--- src/rtl/mem_stage_pkg.sv ---
// Shared types and constants for the MEM-stage access unit.
// State encoding, default timeout, and the word-alignment mask.
package mem_stage_pkg;

    typedef enum logic [1:0] {
        IDLE     = 2'd0,
        ACCESS   = 2'd1,
        COMPLETE = 2'd2
    } state_e;

    localparam int         DEFAULT_TIMEOUT = 255;
    localparam logic [1:0] ALIGN_MASK      = 2'b11;

endpackage

--- src/rtl/mem_timeout_counter.sv ---
// Counts ACCESS cycles; expired is high on the cycle the count reaches TIMEOUT-1.
// Zero latency from count to expired; clear has priority over enable.
module mem_timeout_counter
    import mem_stage_pkg::*;
#(
    parameter int TIMEOUT   = DEFAULT_TIMEOUT,
    parameter int TIMEOUT_W = 8
) (
    input  logic clk,
    input  logic reset,
    input  logic clear,
    input  logic enable,
    output logic expired
);

    logic [TIMEOUT_W-1:0] cnt_q;
    logic [TIMEOUT_W-1:0] cnt_d;

    always_comb begin
        cnt_d = cnt_q;
        if (clear) begin
            cnt_d = '0;
        end else if (enable) begin
            cnt_d = cnt_q + 1'b1;
        end
    end

    always_ff @(posedge clk or negedge reset) begin
        if (!reset) begin
            cnt_q <= '0;
        end else begin
            cnt_q <= cnt_d;
        end
    end

    assign expired = (cnt_q == TIMEOUT_W'(TIMEOUT - 1));

endmodule

--- src/rtl/mem_stage_access_unit.sv ---
// MEM stage: turns EX/MEM memory controls into req/ack transactions and feeds MEM/WB.
// Non-memory ops take one cycle; memory ops stall upstream from IDLE through ACCESS.
module mem_stage_access_unit
    import mem_stage_pkg::*;
#(
    parameter int DATA_WIDTH = 32,
    parameter int TIMEOUT    = DEFAULT_TIMEOUT,
    parameter int TIMEOUT_W  = 8
) (
    input  logic                  clk,
    input  logic                  reset,
    input  logic                  in_Valid,
    input  logic [DATA_WIDTH-1:0] in_ALUResult,
    input  logic [DATA_WIDTH-1:0] in_ReadData2,
    input  logic                  in_CtrlMemRead,
    input  logic                  in_CtrlMemWrite,
    input  logic                  in_CtrlALUOrMem,
    output logic                  out_Stall,
    output logic                  mem_req,
    output logic                  mem_we,
    output logic [DATA_WIDTH-1:0] mem_addr,
    output logic [DATA_WIDTH-1:0] mem_wdata,
    input  logic                  mem_ack,
    input  logic [DATA_WIDTH-1:0] mem_rdata,
    output logic                  out_Valid,
    output logic [DATA_WIDTH-1:0] out_ReadData,
    output logic [DATA_WIDTH-1:0] out_ALUResult,
    output logic                  out_CtrlALUOrMem,
    output logic                  out_Error
);

    state_e                state_q, state_d;
    logic                  mem_req_q, mem_req_d;
    logic                  mem_we_q, mem_we_d;
    logic [DATA_WIDTH-1:0] mem_addr_q, mem_addr_d;
    logic [DATA_WIDTH-1:0] mem_wdata_q, mem_wdata_d;
    logic                  out_valid_q, out_valid_d;
    logic [DATA_WIDTH-1:0] out_read_data_q, out_read_data_d;
    logic [DATA_WIDTH-1:0] out_alu_result_q, out_alu_result_d;
    logic                  out_ctrl_q, out_ctrl_d;
    logic                  out_error_q, out_error_d;

    logic memop;
    logic misaligned;
    logic cnt_clear;
    logic cnt_en;
    logic cnt_expired;

    assign memop      = in_Valid & (in_CtrlMemRead | in_CtrlMemWrite);
    assign misaligned = |(in_ALUResult[1:0] & ALIGN_MASK);

    mem_timeout_counter #(
        .TIMEOUT   (TIMEOUT),
        .TIMEOUT_W (TIMEOUT_W)
    ) u_timeout (
        .clk     (clk),
        .reset   (reset),
        .clear   (cnt_clear),
        .enable  (cnt_en),
        .expired (cnt_expired)
    );

    always_comb begin
        state_d          = state_q;
        mem_req_d        = mem_req_q;
        mem_we_d         = mem_we_q;
        mem_addr_d       = mem_addr_q;
        mem_wdata_d      = mem_wdata_q;
        out_valid_d      = out_valid_q;
        out_read_data_d  = out_read_data_q;
        out_alu_result_d = out_alu_result_q;
        out_ctrl_d       = out_ctrl_q;
        out_error_d      = out_error_q;
        cnt_clear        = 1'b0;
        cnt_en           = 1'b0;

        case (state_q)
            IDLE: begin
                out_valid_d = 1'b0;
                if (memop) begin
                    out_alu_result_d = in_ALUResult;
                    out_ctrl_d       = in_CtrlALUOrMem;
                    if (misaligned) begin
                        out_error_d     = 1'b1;
                        out_valid_d     = 1'b1;
                        out_read_data_d = '0;
                        state_d         = COMPLETE;
                    end else begin
                        // A set MemRead wins over MemWrite, so both-set is a load.
                        mem_req_d   = 1'b1;
                        mem_we_d    = !in_CtrlMemRead;
                        mem_addr_d  = in_ALUResult;
                        mem_wdata_d = in_ReadData2;
                        cnt_clear   = 1'b1;
                        state_d     = ACCESS;
                    end
                end else if (in_Valid) begin
                    out_valid_d      = 1'b1;
                    out_alu_result_d = in_ALUResult;
                    out_ctrl_d       = in_CtrlALUOrMem;
                    out_read_data_d  = '0;
                end
            end
            ACCESS: begin
                cnt_en = 1'b1;
                if (mem_ack) begin
                    mem_req_d       = 1'b0;
                    out_read_data_d = mem_we_q ? '0 : mem_rdata;
                    out_valid_d     = 1'b1;
                    state_d         = COMPLETE;
                end else if (cnt_expired) begin
                    mem_req_d       = 1'b0;
                    out_error_d     = 1'b1;
                    out_read_data_d = '0;
                    out_valid_d     = 1'b1;
                    state_d         = COMPLETE;
                end
            end
            COMPLETE: begin
                // Inputs still hold the finished instruction here; ignore them.
                out_valid_d = 1'b0;
                state_d     = IDLE;
            end
            default: begin
                state_d = IDLE;
            end
        endcase
    end

    always_ff @(posedge clk or negedge reset) begin
        if (!reset) begin
            state_q          <= IDLE;
            mem_req_q        <= 1'b0;
            mem_we_q         <= 1'b0;
            mem_addr_q       <= '0;
            mem_wdata_q      <= '0;
            out_valid_q      <= 1'b0;
            out_read_data_q  <= '0;
            out_alu_result_q <= '0;
            out_ctrl_q       <= 1'b0;
            out_error_q      <= 1'b0;
        end else begin
            state_q          <= state_d;
            mem_req_q        <= mem_req_d;
            mem_we_q         <= mem_we_d;
            mem_addr_q       <= mem_addr_d;
            mem_wdata_q      <= mem_wdata_d;
            out_valid_q      <= out_valid_d;
            out_read_data_q  <= out_read_data_d;
            out_alu_result_q <= out_alu_result_d;
            out_ctrl_q       <= out_ctrl_d;
            out_error_q      <= out_error_d;
        end
    end

    // Gated by reset so the pipeline is never held while the unit is in reset.
    assign out_Stall = reset & (((state_q == IDLE) & memop) | (state_q == ACCESS));

    assign mem_req          = mem_req_q;
    assign mem_we           = mem_we_q;
    assign mem_addr         = mem_addr_q;
    assign mem_wdata        = mem_wdata_q;
    assign out_Valid        = out_valid_q;
    assign out_ReadData     = out_read_data_q;
    assign out_ALUResult    = out_alu_result_q;
    assign out_CtrlALUOrMem = out_ctrl_q;
    assign out_Error        = out_error_q;

endmodule

--- config.mk ---
export PLATFORM = ihp-sg13g2
export DESIGN_NAME = mem_stage_access_unit
export DESIGN_NICKNAME = d
export VERILOG_FILES = /design/src/rtl/mem_stage_pkg.sv /design/src/rtl/mem_timeout_counter.sv /design/src/rtl/mem_stage_access_unit.sv
export SDC_FILE = /design/constraint.sdc
export NUM_CORES = 1
export LEC_CHECK = 0
export ABC_AREA = 1
export BUFFER_PORTS_ARGS = -buffer_cell sg13g2_buf_2
export CORE_MARGIN = 20
export CORE_UTILIZATION = 50
export DETAILED_ROUTE_END_ITERATION = 10
export PLACE_DENSITY = 0.92
export RECOVER_POWER = 100
export SETUP_SLACK_MARGIN = 0.05
export SYNTH_ARGS = -nofsm -noshare
export SYNTH_HDL_FRONTEND = slang
export SYNTH_HIERARCHICAL = 1
export SYNTH_SLANG_ARGS = --single-unit
--- constraint.sdc ---
create_clock -name clk -period 1.4 [get_ports clk]
set_input_delay 0.14 -clock clk [delete_from_list [all_inputs] [get_ports clk]]
set_output_delay 0.14 -clock clk [all_outputs]
set_load 0.02 [all_outputs]
==> results.toml <==
[status]
status = "complete, but fails checks"
violations = "fanout limit"

[synth]
yosys.area.top_type = "dfrbpq_1"
syn_inst = 598
yosys.area.top_type_share_pct = 65.7
synth_seq_cells = 143
synthTopCellsByArea = "dfrbpq_1, nand2_1, o21ai_1"
ys_types = 25
post_synth.cell_area_avg_um2 = 17.8
synth_area_um2 = 10700
ys_warn_count = 4
ys_seq_area_share_pct = 65.7
syn-num-nets = 701

[cts]
cts.clk_slew.worst_paths_ps = 20
cts_max_level = 5
cts.sinks = 143
root_buffer = "buf_8"
cts_tree = "done"
clock_latency_ps = 360
cts.path.max_buffers = 3
cts_made_buffers = 49

[timing]
hold_viol = 0
setup_ws_ps = 93.1
setup_tns_ps = 0
drv_slew = 0
min_period_over_period_pct = 93.4
setup_viol_count_final = 0
fmax_mhz = 765
min_period_ps = 1310
drv_fanout = 1
worstMarginPinSlew_ps = 328
fin_skew_ps = 8.61
rsz0062_at_grt = "no"
slew_headroom_pct = 86.9

[floorplanning]
die_w_um = 186
start_util_pct = 52.4
core_um2 = 20300
fp-row-count = 37
die_area_um2 = 34600
tapCellCount = 0
die_h_um = 186
io_pins = 237

[placement]
gp_congestion = 0.608
hpwl_mm = 20.0
pre_cts_slack_ps = 120
io_buffers = 236

[critical_path]
path_max_fanout = 7
arrival_ps = 1520
worstPathRequired_ps = 1610
r2r_cells = 6
r2r_end = "mem_addr[15]"
crit_type = "in -> reg"
rrSetupSlack_ps = 120
critPathCaptureType = "register"
r2r_start = "state_q[1]"
startpoint_type = "primary input"

[drt]
drc = 0
drt_iter0_markers = 364
routed-wl-metal4_mm = 1.14
viasPerCell = 5.57
metal2_length_mm = 16.9
firstDrtPassIters = 4
wire_per_inst_um = 28.7
metal3_length_mm = 11.9
wirelength_mm = 30.0
ant_nets = 0
highest-signal-layer = "Metal4"
vias = 5818

[hold_path]
whs_path_depth = 3
holdCritPathClass = "in -> reg"
whs_endpoint = "out_ALUResult[24]"
worstHoldStart = "in_ALUResult[24]"

[layout]
post-route-util_pct = 78.8
syn2layout_area_growth_pct = 50.3
drive_above_1_share_pct = 18.2
final_nets = 1134
diodes = 0

[power]
ir_drop_mv = 18.9
powerDensity_nw_per_um2 = 977
leakage_nw = 425

[global_routing]
track_usage_pct = 11.5
grt_max_degree = 17
antenna_found_initial = 0
grt_pass1_wl_mm = 43.8
overflow = 0
grt_pass1_vias = 5730

[job]
maxCapViolations = 0
-- logic make-up (layout without fill, tap and decap cells) --
group / count (synthesis) / after routing / synth area share, %
flops: 143 / 143 / 65.7
mux: 3 / 3 / 0.510
compound gates: 102 / 102 / 8.68
simple gates: 243 / 243 / 17.8
buf+inv: 107 / 553 / 7.32
-- how the worst max path moves through the flow --
stage / start / endpoint / slack (ps) / depth (start not counted)
after CTS: u_timeout/cnt_q[3] / out_ReadData[17] / 120 / 10
after floorplan: u_timeout/cnt_q[3] / out_ReadData[10] / 340 / 10
after global placement: u_timeout/cnt_q[3] / out_ReadData[17] / 200 / 10
after global routing: u_timeout/cnt_q[3] / out_ReadData[2] / 20 / 10
after detailed placement: u_timeout/cnt_q[3] / out_ReadData[17] / 120 / 10
final: in_ALUResult[1] / mem_addr[15] / 90 / 10
-- metrics by stage --
step	power [mW]	instances	hold WS, ps	instance area (µm²)
5_1_grt	16.2	1044	2.30	16000
4_1_cts	15.8	1039	0.372	16300
3_3_place_gp	10.6	879	266	13100
6_report	15.7	1044	31.9	16000
3_5_place_dp	10.7	879	268	13100
2_1_floorplan	9.20	598	221	10700
-- flip-flops by register name, summed over array words and instances, names as in the netlist --
register / flops
mem_addr: 32
mem_wdata: 32
out_ALUResult: 32
out_ReadData: 32
u_timeout/cnt_q: 8
state_q: 2
mem_req: 1
mem_we: 1
out_CtrlALUOrMem: 1
out_Error: 1
out_Valid: 1
-- worst max-delay path, cell delays in order --
cell	delay, ps
dlygate4sd3_1	370
buf_2	90
nor2_2	100
nand2_1	90
inv_1	50
nand2_2	60
buf_1	140
buf_1	150
buf_1	170
o21ai_1	160
-- placed cells by master, fill, tap and decap left out --
master / n
inv_2: 1
mux2_1: 3
buf_4: 5
nor2b_2: 1
buf_1: 197
buf_2: 108
nor2_1: 39
a21oi_1: 36
dlygate4sd3_1: 96
dfrbpq_1: 143
nor2_2: 4
and3_1: 2
inv_1: 93
nand3_1: 3
nor2b_1: 3
buf_8: 36
nor4_1: 1
nor3_1: 2
o21ai_1: 66
nor3_2: 2
nand2b_1: 1
and2_2: 1
buf_16: 16
nand2_2: 15
nand4_1: 2
inv_4: 1
nand2_1: 167
-- layout make-up --
type	count	area [µm²]
clock inverters	15	81.6
repair buffers	409	4120
fillers	795	4310
clock buffers	49	1500
flip-flops and latches	143	7010
inverters	80	443
multi-input cells	348	2880
-- per-layer routing --
layer / up-vias / track usage, %
Metal5: - / 0
Metal4: 0 / 0.0786
Metal3: 200 / 15.9
Metal2: 2762 / 31.7
Metal1: 2856 / -
-- where the power goes --
group	switching, mW	internal (mW)
logic	1.93	1.04
registers	0.506	7.26
clock network	1.51	3.42
total	3.95	11.7
-- repair_timing --
action,4_1_cts,5_1_grt
resized for setup,0,2
setup buffers,0,5
setup endpoints to repair,0,42
hold buffers,96,0
endpoints found under the hold margin,123,0
-- synth_stat cells --
cell and count:
a21oi_1 36, and2_2 1, and3_1 2, buf_1 10
buf_2 2, buf_4 12, buf_8 3, dfrbpq_1 143
inv_1 77, inv_2 2, inv_4 1, mux2_1 3
nand2_1 167, nand2_2 15, nand2b_1 1, nand3_1 3
nand4_1 2, nor2_1 39, nor2_2 4, nor2b_1 3
nor2b_2 1, nor3_1 2, nor3_2 2, nor4_1 1
o21ai_1 66
Power figures use the tool's default switching activity.
